`src/rtl/huff_mem_sequencer_if.sv`:
```
// Engine handshake and shared SRAM port bundle for the compression phase sequencer.
// The master side is the sequencer; the slave side is the engines plus SRAM.
interface huff_mem_sequencer_if;
    logic        cnt_start, huff_start, enc_start;
    logic        cnt_done, huff_done, enc_done;
    logic        cnt_read, huff_read, enc_read;
    logic        cnt_write, huff_write, enc_write;
    logic [15:0] cnt_addr, huff_addr, enc_addr;
    logic [7:0]  cnt_wdata, huff_wdata, enc_wdata;
    logic        mem_read, mem_write;
    logic [15:0] mem_addr;
    logic [7:0]  mem_wdata, mem_rdata;
    logic [7:0]  rdata;

    modport master (
        output cnt_start, huff_start, enc_start,
        input  cnt_done, huff_done, enc_done,
        input  cnt_read, huff_read, enc_read,
        input  cnt_write, huff_write, enc_write,
        input  cnt_addr, huff_addr, enc_addr,
        input  cnt_wdata, huff_wdata, enc_wdata,
        output mem_read, mem_write, mem_addr, mem_wdata,
        input  mem_rdata,
        output rdata
    );

    modport slave (
        input  cnt_start, huff_start, enc_start,
        output cnt_done, huff_done, enc_done,
        output cnt_read, huff_read, enc_read,
        output cnt_write, huff_write, enc_write,
        output cnt_addr, huff_addr, enc_addr,
        output cnt_wdata, huff_wdata, enc_wdata,
        input  mem_read, mem_write, mem_addr, mem_wdata,
        output mem_rdata,
        input  rdata
    );
endinterface

```
`src/rtl/huff_mem_sequencer.sv`:
```
// Phase controller for COUNT -> TREE -> ENCODE on one shared SRAM port, with
// per-phase write windows, read/write conflict detection and a watchdog.
module huff_mem_sequencer #(
    parameter int unsigned NCHAR     = 45,
    parameter int unsigned CODE_BASE = 90,
    parameter logic [15:0] OUT_BASE  = 16'h0200,
    parameter logic [23:0] TIMEOUT   = 24'd1000000
) (
    input  logic       clk,
    input  logic       rst,
    input  logic       start,
    input  logic       abort,
    output logic       busy,
    output logic       done,
    output logic       error,
    output logic [1:0] err_code,
    output logic [2:0] phase,
    huff_mem_sequencer_if.master bus
);

    typedef enum logic [2:0] {
        StIdle   = 3'd0,
        StCount  = 3'd1,
        StTree   = 3'd2,
        StEncode = 3'd3,
        StDone   = 3'd4,
        StErr    = 3'd5
    } state_e;

    // Exclusive upper bounds, one bit wider than the address to avoid wrap.
    localparam logic [16:0] CntEnd  = 17'(2 * NCHAR);
    localparam logic [16:0] TreeLo  = 17'(CODE_BASE);
    localparam logic [16:0] TreeEnd = 17'(CODE_BASE + 3 * NCHAR);

    state_e      state_q;
    logic [23:0] wdog_q;
    logic [1:0]  err_q;
    logic        cnt_start_q, enc_start_q;

    logic        sel_rd, sel_wr, in_window;
    logic [15:0] sel_addr;
    logic [7:0]  sel_wdata;
    logic        conflict, violation, phase_done, wdog_expired;

    always_comb begin
        sel_rd     = 1'b0;
        sel_wr     = 1'b0;
        sel_addr   = '0;
        sel_wdata  = '0;
        in_window  = 1'b0;
        phase_done = 1'b0;
        case (state_q)
            StCount: begin
                sel_rd     = bus.cnt_read;
                sel_wr     = bus.cnt_write;
                sel_addr   = bus.cnt_addr;
                sel_wdata  = bus.cnt_wdata;
                in_window  = {1'b0, bus.cnt_addr} < CntEnd;
                phase_done = bus.cnt_done;
            end
            StTree: begin
                sel_rd     = bus.huff_read;
                sel_wr     = bus.huff_write;
                sel_addr   = bus.huff_addr;
                sel_wdata  = bus.huff_wdata;
                in_window  = ({1'b0, bus.huff_addr} >= TreeLo) &&
                             ({1'b0, bus.huff_addr} < TreeEnd);
                phase_done = bus.huff_done;
            end
            StEncode: begin
                sel_rd     = bus.enc_read;
                sel_wr     = bus.enc_write;
                sel_addr   = bus.enc_addr;
                sel_wdata  = bus.enc_wdata;
                in_window  = bus.enc_addr >= OUT_BASE;
                phase_done = bus.enc_done;
            end
            default: ;
        endcase
    end

    assign conflict     = sel_rd & sel_wr;
    assign violation    = conflict | (sel_wr & ~in_window);
    assign wdog_expired = (wdog_q == TIMEOUT - 24'd1);

    // A violating access is squashed so it never reaches the SRAM.
    assign bus.mem_read  = sel_rd & ~violation;
    assign bus.mem_write = sel_wr & ~violation;
    assign bus.mem_addr  = sel_addr;
    assign bus.mem_wdata = sel_wdata;
    assign bus.rdata     = bus.mem_rdata;

    always_ff @(posedge clk or posedge rst) begin
        if (rst) begin
            state_q     <= StIdle;
            wdog_q      <= '0;
            err_q       <= 2'd0;
            cnt_start_q <= 1'b0;
            enc_start_q <= 1'b0;
        end else begin
            cnt_start_q <= 1'b0;
            enc_start_q <= 1'b0;
            if (abort) begin
                state_q <= StIdle;
                wdog_q  <= '0;
                err_q   <= 2'd0;
            end else begin
                case (state_q)
                    StIdle, StDone: begin
                        if (start) begin
                            state_q     <= StCount;
                            wdog_q      <= '0;
                            err_q       <= 2'd0;
                            cnt_start_q <= 1'b1;
                        end
                    end
                    StCount, StTree, StEncode: begin
                        if (violation) begin
                            state_q <= StErr;
                            err_q   <= conflict ? 2'd3 : 2'd1;
                        end else if (phase_done) begin
                            wdog_q <= '0;
                            if (state_q == StCount) begin
                                state_q <= StTree;
                            end else if (state_q == StTree) begin
                                state_q     <= StEncode;
                                enc_start_q <= 1'b1;
                            end else begin
                                state_q <= StDone;
                            end
                        end else if (wdog_expired) begin
                            state_q <= StErr;
                            err_q   <= 2'd2;
                        end else begin
                            wdog_q <= wdog_q + 24'd1;
                        end
                    end
                    default: ;
                endcase
            end
        end
    end

    assign busy           = (state_q == StCount) || (state_q == StTree) || (state_q == StEncode);
    assign done           = (state_q == StDone);
    assign error          = (state_q == StErr);
    assign phase          = state_q;
    assign err_code       = err_q;
    assign bus.cnt_start  = cnt_start_q;
    assign bus.huff_start = (state_q == StTree);
    assign bus.enc_start  = enc_start_q;

endmodule

```
`src/flat_wrapper.sv`:
```
// flat-port wrapper written by rule: the top's interface ports become plain ports
module huff_mem_sequencer_flat 
#(
    parameter int unsigned NCHAR     = 45,
    parameter int unsigned CODE_BASE = 90,
    parameter logic [15:0] OUT_BASE  = 16'h0200,
    parameter logic [23:0] TIMEOUT   = 24'd1000000
)
  (clk, rst, start, abort, busy, done, error, err_code, phase, bus_cnt_start, bus_huff_start, bus_enc_start, bus_cnt_done, bus_huff_done, bus_enc_done, bus_cnt_read, bus_huff_read, bus_enc_read, bus_cnt_write, bus_huff_write, bus_enc_write, bus_cnt_addr, bus_huff_addr, bus_enc_addr, bus_cnt_wdata, bus_huff_wdata, bus_enc_wdata, bus_mem_read, bus_mem_write, bus_mem_addr, bus_mem_wdata, bus_mem_rdata, bus_rdata);
  huff_mem_sequencer_if bus_i ();
  input  logic clk;
  input  logic rst;
  input  logic start;
  input  logic abort;
  output logic busy;
  output logic done;
  output logic error;
  output logic [1:0] err_code;
  output logic [2:0] phase;
  output wire logic [$bits(bus_i.cnt_start)-1:0] bus_cnt_start;
  output wire logic [$bits(bus_i.huff_start)-1:0] bus_huff_start;
  output wire logic [$bits(bus_i.enc_start)-1:0] bus_enc_start;
  input wire logic [$bits(bus_i.cnt_done)-1:0] bus_cnt_done;
  input wire logic [$bits(bus_i.huff_done)-1:0] bus_huff_done;
  input wire logic [$bits(bus_i.enc_done)-1:0] bus_enc_done;
  input wire logic [$bits(bus_i.cnt_read)-1:0] bus_cnt_read;
  input wire logic [$bits(bus_i.huff_read)-1:0] bus_huff_read;
  input wire logic [$bits(bus_i.enc_read)-1:0] bus_enc_read;
  input wire logic [$bits(bus_i.cnt_write)-1:0] bus_cnt_write;
  input wire logic [$bits(bus_i.huff_write)-1:0] bus_huff_write;
  input wire logic [$bits(bus_i.enc_write)-1:0] bus_enc_write;
  input wire logic [$bits(bus_i.cnt_addr)-1:0] bus_cnt_addr;
  input wire logic [$bits(bus_i.huff_addr)-1:0] bus_huff_addr;
  input wire logic [$bits(bus_i.enc_addr)-1:0] bus_enc_addr;
  input wire logic [$bits(bus_i.cnt_wdata)-1:0] bus_cnt_wdata;
  input wire logic [$bits(bus_i.huff_wdata)-1:0] bus_huff_wdata;
  input wire logic [$bits(bus_i.enc_wdata)-1:0] bus_enc_wdata;
  output wire logic [$bits(bus_i.mem_read)-1:0] bus_mem_read;
  output wire logic [$bits(bus_i.mem_write)-1:0] bus_mem_write;
  output wire logic [$bits(bus_i.mem_addr)-1:0] bus_mem_addr;
  output wire logic [$bits(bus_i.mem_wdata)-1:0] bus_mem_wdata;
  input wire logic [$bits(bus_i.mem_rdata)-1:0] bus_mem_rdata;
  output wire logic [$bits(bus_i.rdata)-1:0] bus_rdata;
  assign bus_cnt_start = bus_i.cnt_start;
  assign bus_huff_start = bus_i.huff_start;
  assign bus_enc_start = bus_i.enc_start;
  assign bus_i.cnt_done = bus_cnt_done;
  assign bus_i.huff_done = bus_huff_done;
  assign bus_i.enc_done = bus_enc_done;
  assign bus_i.cnt_read = bus_cnt_read;
  assign bus_i.huff_read = bus_huff_read;
  assign bus_i.enc_read = bus_enc_read;
  assign bus_i.cnt_write = bus_cnt_write;
  assign bus_i.huff_write = bus_huff_write;
  assign bus_i.enc_write = bus_enc_write;
  assign bus_i.cnt_addr = bus_cnt_addr;
  assign bus_i.huff_addr = bus_huff_addr;
  assign bus_i.enc_addr = bus_enc_addr;
  assign bus_i.cnt_wdata = bus_cnt_wdata;
  assign bus_i.huff_wdata = bus_huff_wdata;
  assign bus_i.enc_wdata = bus_enc_wdata;
  assign bus_mem_read = bus_i.mem_read;
  assign bus_mem_write = bus_i.mem_write;
  assign bus_mem_addr = bus_i.mem_addr;
  assign bus_mem_wdata = bus_i.mem_wdata;
  assign bus_i.mem_rdata = bus_mem_rdata;
  assign bus_rdata = bus_i.rdata;
  huff_mem_sequencer #(.NCHAR(NCHAR), .CODE_BASE(CODE_BASE), .OUT_BASE(OUT_BASE), .TIMEOUT(TIMEOUT)) u_core (.clk(clk), .rst(rst), .start(start), .abort(abort), .busy(busy), .done(done), .error(error), .err_code(err_code), .phase(phase), .bus(bus_i));
endmodule
```
`config.mk`:
```
export PLATFORM = asap7
export DESIGN_NAME = huff_mem_sequencer_flat
export DESIGN_NICKNAME = d
export VERILOG_FILES = /design/src/rtl/huff_mem_sequencer_if.sv /design/src/rtl/huff_mem_sequencer.sv /design/src/flat_wrapper.sv
export SDC_FILE = /design/constraint.sdc
export NUM_CORES = 1
export LEC_CHECK = 0
export BUFFER_PORTS_ARGS = -buffer_cell BUFx2_ASAP7_75t_R
export CAP_MARGIN = 15
export CORE_ASPECT_RATIO = 2
export CORE_MARGIN = 2.5
export CORE_UTILIZATION = 55
export CORNER = BC
export DETAILED_ROUTE_END_ITERATION = 10
export PLACE_DENSITY = 0.94
export REMOVE_ABC_BUFFERS = 1
export SLEW_MARGIN = 20
export SYNTH_ARGS = -nofsm -noshare
export SYNTH_HDL_FRONTEND = slang
export SYNTH_SLANG_ARGS = --single-unit
```
`constraint.sdc`:
```
# times in ps, capacitances in fF
create_clock -name clk -period 830 [get_ports clk]
set_input_delay 166 -clock clk [delete_from_list [all_inputs] [get_ports clk]]
set_output_delay 166 -clock clk [all_outputs]
set_load 5 [all_outputs]
```
# Yosys cells after proc, flatten, opt, wreduce, memory -nomap -nowiden
# Index checks and enable logic that the tools add are counted.
[word_totals]
regBits = 31
in_bits = 93
out_inout_bits = 45
wordCells = 75
[op_classes]
addsub = 1
magnitude_cmp = 4
eq_ne = 12
n_mux = 36
bitwise = 7
reduce_logical = 10
[op_table]
columns = ["op", "count"]
rows = [
  ["2-to-1 mux 24 bit", 5],
  ["case mux 16 bit (3 select lines)", 1],
  ["case mux 24 bit (2 select lines)", 1],
  ["adder 24 x 1 -> 24 bit (second input constant)", 1],
  ["== test 24 x 20 -> 1 bit (second input constant)", 1],
  ["case mux 8 bit (3 select lines)", 1],
  ["2-to-1 mux 3 bit", 7],
  [">= comparator 16 x 10 -> 1 bit (second input constant)", 1],
  [">= comparator 16 x 7 -> 1 bit (second input constant)", 1],
  ["< comparator 16 x 7 -> 1 bit (second input constant)", 1],
  ["< comparator 16 x 8 -> 1 bit (second input constant)", 1],
  ["2-to-1 mux 2 bit", 6],
  ["case mux 1 bit (3 select lines)", 4],
  ["2-to-1 mux 1 bit", 9],
  ["!= test 4 x 3 -> 1 bit (second input constant)", 2],
  ["AND reduction 4 bit", 2],
  ["== test 3 x 2 -> 1 bit (second input constant)", 2],
  ["== test 3 bit (second input constant)", 2],
  ["!= test 3 bit (second input constant)", 2],
  ["case mux 3 bit (2 select lines)", 1],
  ["!= test 5 x 2 -> 1 bit (second input constant)", 1],
  ["bitwise AND 1 bit", 4],
  ["!= test 4 x 2 -> 1 bit (second input constant)", 1],
  ["case mux 2 bit (2 select lines)", 1],
  ["other kinds (10)", 12],
]

# Logic depth before layout (Yosys ltp)
# Gate-level depths: netlist of run 1.
[depth]
depth_word = 9
depth_mapped = 10
mapped_depth_nobuf = 7

# Worst setup path before layout of run 1
# Ideal clock, no wire load.
[synth_path]
kind = "input to output"
startpoint = "input bus_huff_addr[8]"
endpoint = "output bus_mem_write"
t_arrival_ps = 299.8
required_time_ps = 664.0
setup_slack_ps = 364.2
cell_stages = 5
path_buffers = 0
cell_sequence = "OR4x1 OR4x1 OR4x1 NAND3x1 AND3x1"
[synth_between]
elab_chain_cells = 8
elab_cells_between_ends = 9
cone_classes = "2 x order compare; 1 x mux; 5 x bitwise; 1 x reduce/logical"
[synth_rtl]
columns = ["element", "line", "source"]
rows = [
  ["from (decl)", "flat_wrapper.sv:33", "input wire logic [$bits(bus_i.huff_addr)-1:0] bus_huff_addr;"],
  [">= comparator 16 x 7 -> 1 bit / < comparator 16 x 8 -> 1 bit (equally long branches)", "huff_mem_sequencer.sv:66, huff_mem_sequencer.sv:67", ""],
  ["logical AND 1 bit (*)", "huff_mem_sequencer.sv:66", "in_window = ({1'b0, bus.huff_addr} >= TreeLo) &&"],
  ["case mux 1 bit (3 select lines) (*)", "huff_mem_sequencer.sv:52", "case (state_q)"],
  ["inverter 1 bit (*)", "huff_mem_sequencer.sv:83", "assign violation = conflict | (sel_wr & ~in_window);"],
  ["bitwise AND 1 bit (*)", "huff_mem_sequencer.sv:83", ""],
  ["bitwise OR 1 bit (*)", "huff_mem_sequencer.sv:83", ""],
  ["inverter 1 bit (*)", "huff_mem_sequencer.sv:88", "assign bus.mem_write = sel_wr & ~violation;"],
  ["bitwise AND 1 bit (*)", "huff_mem_sequencer.sv:88", ""],
  ["to (decl)", "flat_wrapper.sv:39", "output wire logic [$bits(bus_i.mem_write)-1:0] bus_mem_write;"],
]
# Every way passes the cells marked *; elsewhere a longest branch is shown, timed or not.

# Worst setup path after layout of run 1
[layout_path]
startpoint = "register u_core.state_q[1], in the netlist u_core.phase[1]"
endpoint = "output bus_mem_write"
[layout_between]
elab_chain_cells = 7
elab_cells_between_ends = 12
cone_classes = "3 x eq/ne; 3 x mux; 6 x bitwise"
[layout_rtl]
columns = ["element", "line", "source"]
rows = [
  ["from (decl)", "huff_mem_sequencer.sv:35", "state_e state_q;"],
  ["from (signal assigned)", "huff_mem_sequencer.sv:95", "state_q <= StIdle;"],
  ["from (signal assigned)", "huff_mem_sequencer.sv:104", "state_q <= StIdle;"],
  ["from (signal assigned)", "huff_mem_sequencer.sv:111", "state_q <= StCount;"],
  ["== test 3 x 2 -> 1 bit / == test 3 x 1 -> 1 bit (equally long branches)", "huff_mem_sequencer.sv:52", ""],
  ["case mux 1 bit (3 select lines)", "huff_mem_sequencer.sv:52", ""],
  ["inverter 1 bit", "huff_mem_sequencer.sv:83", ""],
  ["bitwise AND 1 bit", "huff_mem_sequencer.sv:83", ""],
  ["bitwise OR 1 bit", "huff_mem_sequencer.sv:83", ""],
  ["inverter 1 bit", "huff_mem_sequencer.sv:88", ""],
  ["bitwise AND 1 bit (*)", "huff_mem_sequencer.sv:88", ""],
]
# Marks and branches as above.

==> flow_summary.ini, run 1 <==
[route]
dr_wl_m4_um = 283
drt_iter0_drc = 133
wl_per_cell_um = 2.22
drc_errors = 0
m2_length_um = 310
m3_wirelength_um = 612
dr.pass1.iters = 4
vias = 3960
finalWirelength_mm = 1.30
ant_nets = 0
vias_per_cell = 6.75

[layout]
diodes = 0
layout-drive-gt1-share = 0.419
area_growth_pct = 25.4
multi_input_area_um2 = 28.2
final_common_cell = BUFx2
fillCellCount = 403
num-nets-final = 591
final_area_um2 = 54.9
regArea_um2 = 11.8
final_core_util = 0.721
stdcell_count = 587
final_cell_mix = BUFx2 (122), AND2x2 (59), AO21x1 (46), INVx1 (35)

[die]
ios = 138
rows = 45
die_x_um = 11.3
die_area_um2 = 199
initial_utilization = 0.575
coreArea_um2 = 76.1
die_y_um = 17.6

[worst_hold_path]
hold_start = u_core.err_code[1]
hp-class = reg2reg
hold_depth = 1

[clock_tree]
post-cts-setup-buffers = 0
cts_tree = built
ctsResizeCount = 0
cts_buffers = 5
root_buffer = BUFx4
clock-sinks = 31
hold_buffers = 0
cts_buffer_depth = 2
cts_max_level = 2
cts.reportedPaths.clkPinSlew_ps = 14
insertion_delay_ps = 40

[sta]
slew_headroom = 0.389
tightest_slew_ps = 195
slew_viol_final = 0
rsz0062_at_grt = no
setup_viol = 0
skew_ps = 1.77
clock.fmax_mhz = 1700
finalSetupTns_ps = 0
period_share = 0.711
hold_viol_final = 0
final.min_clock_period_ps = 590

[flow_run]
drv_cap = 0

[power]
power_w = 0.000308
ir_worst_vdd_mv = 1.23
p_leak_nw = 29.1
powerDensity_mw_per_mm2 = 5610

[critical_path]
crit_start = u_core.phase[1]
rrSetupSlack_ps = 325
crit_required_ps = 664
worstPathArrival_ps = 424
rr_worst_depth = 7
cp_max_fo = 36
cp-start-kind = flip-flop
rr_startpoint = u_core.phase[1]
end_kind = primary output
crit_type = reg2out

[synthesis]
yosys_register_bits = 31
seq_area_frac_synth = 0.269
postSynthAreaPerCell_um2 = 0.119
yosysWarnings = 1
synth_cells = 369
async_flop_share = 1.00
yosysUniqueCellTypes = 35
synth_area_um2 = 43.8
synthFlopType = DFFASRHQNx1

[global_routing]
grt_max_degree = 37
m2_usage = 0.104
grt.m4_usage = 0.0911
grt_pass1_vias = 3894
grt_usage = 0.0783
grt_pass1_wl_mm = 1.97
overflow = 0
busiest_layer = M3
grtUsagem3 = 0.158

[placement]
placed_cell_area_um2 = 54.3
dp_cells = 581
post-dp-hpwl_mm = 1.09
gp_congestion = 0.628
numPortBuffers = 121

[status]
status = finished, final reports clean
## report_power, final
group	switching, W	internal (W)
sequential	0.0000154	0.0000404
clock	0.0000175	0.0000160
combinational	0.000122	0.0000964
total	0.000155	0.000153
## cells by family after synthesis
family	after synthesis	synth area share
buf+inv	64	0.0860
simple gates	152	0.325
other cells	1	0.00100
flops	31	0.269
xor+xnor	1	0.00367
compound gates	120	0.316
## path summary, 6_finish.rpt
check	end
max	bus_mem_write
min	u_core.err_code[1]
max reg2reg	u_core.wdog_q[22]
min reg2reg	u_core.err_code[1]
max in group asynchronous	u_core.wdog_q[19]
min in group asynchronous	u_core.bus.cnt_start
## sequential cells by signal (all words and copies together) (netlist names)
name and count:
u_core.wdog_q 24, u_core.err_code 2, u_core.bus.cnt_start 1, u_core.bus.enc_start 1, u_core.phase 3
## metrics by stage
step	hold slack, ps	setup slack (ps)
after floorplan	37.2	332
after global placement	39.2	298
after detailed placement	39.5	293
after CTS	40.0	247
after global routing	41.0	225
final	39.9	240
## routing by layer
layer	vias to the layer above	part of all wire
M2	2006	0.24
M7	-	0
M1	1537	-
M5	8	0.069
M6	0	0.0023
M4	88	0.22
M3	321	0.47
## cells in the mapped netlist, types with 4 or more instances
cell         count  area (um^2)
OA211x2          4        0.467
OAI21x1         12         1.40
OR4x1           17         1.74
DFFASRHQNx1     31         11.8
AO21x1          46         4.02
AND4x1           6        0.612
NAND2x1          9        0.787
BUFx2           25         1.82
OR5x1            4        0.467
OR3x1           16         1.40
AND3x1          13         1.14
INVx1           35         1.53
NOR2x1          12         1.05
AOI211x1         6         1.05
AO22x1          30         3.94
AOI21x1          8        0.933
AND2x2          59         5.16
OR2x2            8        0.700
## worst max-delay path, cell delays in order (launching register included)
cell and delay [ps]:
DFFASRHQNx1 107, INVx1 114, OR4x1 51, OR4x1 34, NAND3x1 23, AND3x1 21, BUFx2 20
## cell type report
cell class	count	area share
multi-input combinational	273	0.514
inverter	35	0.0279
tap	90	0.0478
timing repair buffer	121	0.161
tie	31	0.0247
sequential	31	0.214
clock buffer	6	0.0106
Power figures use the tool's default switching activity.
==> run 2: changes to the inputs <==
- CORE_UTILIZATION: 55 -> 51
- PLACE_DENSITY: 0.94 -> 0.88
- clock period: 830 -> 600 ps (I/O delays scaled with it)
==> flow_summary.ini, run 2 (synthesis results as in run 1) <==
[critical_path]
crit_start = u_core.phase[1]
cp-start-kind = flip-flop
crit_type = reg2out
crit_required_ps = 480
rr_startpoint = u_core.phase[1]
cp_max_fo = 34
end_kind = primary output
worstPathArrival_ps = 331

[die]
initial_utilization = 0.532
die_area_um2 = 209
ios = 138
rows = 47
coreArea_um2 = 82.2
die_x_um = 11.5
die_y_um = 18.1

[placement]
gp_congestion = 0.598
post-dp-hpwl_mm = 1.11
numPortBuffers = 121
post-place-ws_ps = 199

[sta]
tightest_slew_ps = 189
clock.fmax_mhz = 2220
final.min_clock_period_ps = 451
rsz0062_at_grt = no
setup_viol = 0
slew_headroom = 0.411
fin_ws_ps = 149
skew_ps = 2.44
period_share = 0.751
hold_viol_final = 0
finalSetupTns_ps = 0
slew_viol_final = 0

[route]
finalWirelength_mm = 1.31
wl_per_cell_um = 2.20
drc_errors = 0
dr_wl_m4_um = 302
dr.pass1.iters = 4
m2_length_um = 308
m3_wirelength_um = 629
drt_iter0_drc = 97
vias_per_cell = 6.61
vias = 3940
ant_nets = 0

[worst_hold_path]
hold_start = u_core.err_code[1]
hp-class = reg2reg

[layout]
num-nets-final = 594
largest_reg_flops = 24
layout-drive-gt1-share = 0.424
largest-register = u_core.wdog_q
area_growth_pct = 27.1
final_cell_mix = BUFx2 (122), AND2x2 (59), AO21x1 (46), INVx1 (35)
final_common_cell = BUFx2
fillCellCount = 432
diodes = 0

[global_routing]
grt_max_degree = 35
grt_usage = 0.0740
grt_pass1_vias = 3868
grt_pass1_wl_mm = 1.98
overflow = 0

[power]
ir_worst_vdd_mv = 2.03
p_leak_nw = 29.7
powerDensity_mw_per_mm2 = 7980
power_w = 0.000444

[clock_tree]
post-cts-setup-buffers = 0
clock-sinks = 31
hold_buffers = 0
cts_buffer_depth = 2
cts_max_level = 2
cts_buffers = 5
insertion_delay_ps = 41
cts_tree = built
ctsResizeCount = 0
cts.reportedPaths.clkPinSlew_ps = 15
root_buffer = BUFx4

[flow_run]
drv_cap = 0

[status]
status = finished, final reports clean
run 2: cell count changes in the layout (fill, tap and decap cells not counted), sizes merged:
cell and change:
BUF +5
run 2: final timing paths:
check                                      to  slack [ps]  cells after the start
setup reg to reg            u_core.wdog_q[23]         198                      9
max in group asynchronous   u_core.wdog_q[22]         446                      2
hold / removal             u_core.err_code[1]          40                      1
hold reg to reg            u_core.err_code[1]          40                      1
setup / recovery                bus_mem_write         149                      8
min in group asynchronous   u_core.wdog_q[19]         124                      2
run 2: per-stage QoR:
| stage | utilization | hold slack (ps) | cell area, um^2 | std cells |
|---|---|---|---|---|
| after floorplan | - | 37.2 | 42.8 | 370 |
| after global placement | 0.665 | 38.9 | 54.7 | 588 |
| after detailed placement | 0.665 | 39.1 | 54.7 | 588 |
| after CTS | 0.676 | 39.7 | 55.6 | 596 |
| after global routing | 0.676 | 41.0 | 55.6 | 596 |
| final | 0.676 | 39.8 | 55.6 | 596 |
run 2: area by class of cell:
class,instances,area [um^2],share of cell area
Clock buffer,8,0.933,0.0168
Inverter,35,1.53,0.0275
Multi-Input combinational cell,273,28.2,0.507
Sequential cell,31,11.8,0.211
Tap cell,94,2.74,0.0493
Tie cell,31,1.36,0.0244
Timing Repair Buffer,124,9.08,0.163
run 2: report_power, final:
part | leakage [nW] | total [W] | internal [W] | switching, W
combinational | 25.8 | 0.000316 | 0.000134 | 0.000182
clock | 0.728 | 0.0000629 | 0.0000369 | 0.0000260
sequential | 3.13 | 0.0000653 | 0.0000558 | 0.00000947
total | 29.7 | 0.000444 | 0.000226 | 0.000217
run 2: metal layers:
metal | track usage | share of wire
M5 | 0.0242 | 0.051
M6 | 0.00290 | 0.0023
M2 | 0.0922 | 0.24
M7 | 0 | 0
M4 | 0.0916 | 0.23
M3 | 0.156 | 0.48
run 2: worst max-delay path, cell delays in order, from the launching register on:
cell and delay (ps):
DFFASRHQNx1 40, BUFx3 31, INVx1 57, BUFx3 39
AO21x1 20, OA211x2 31, INVx1 14, AND3x1 19
BUFx2 20
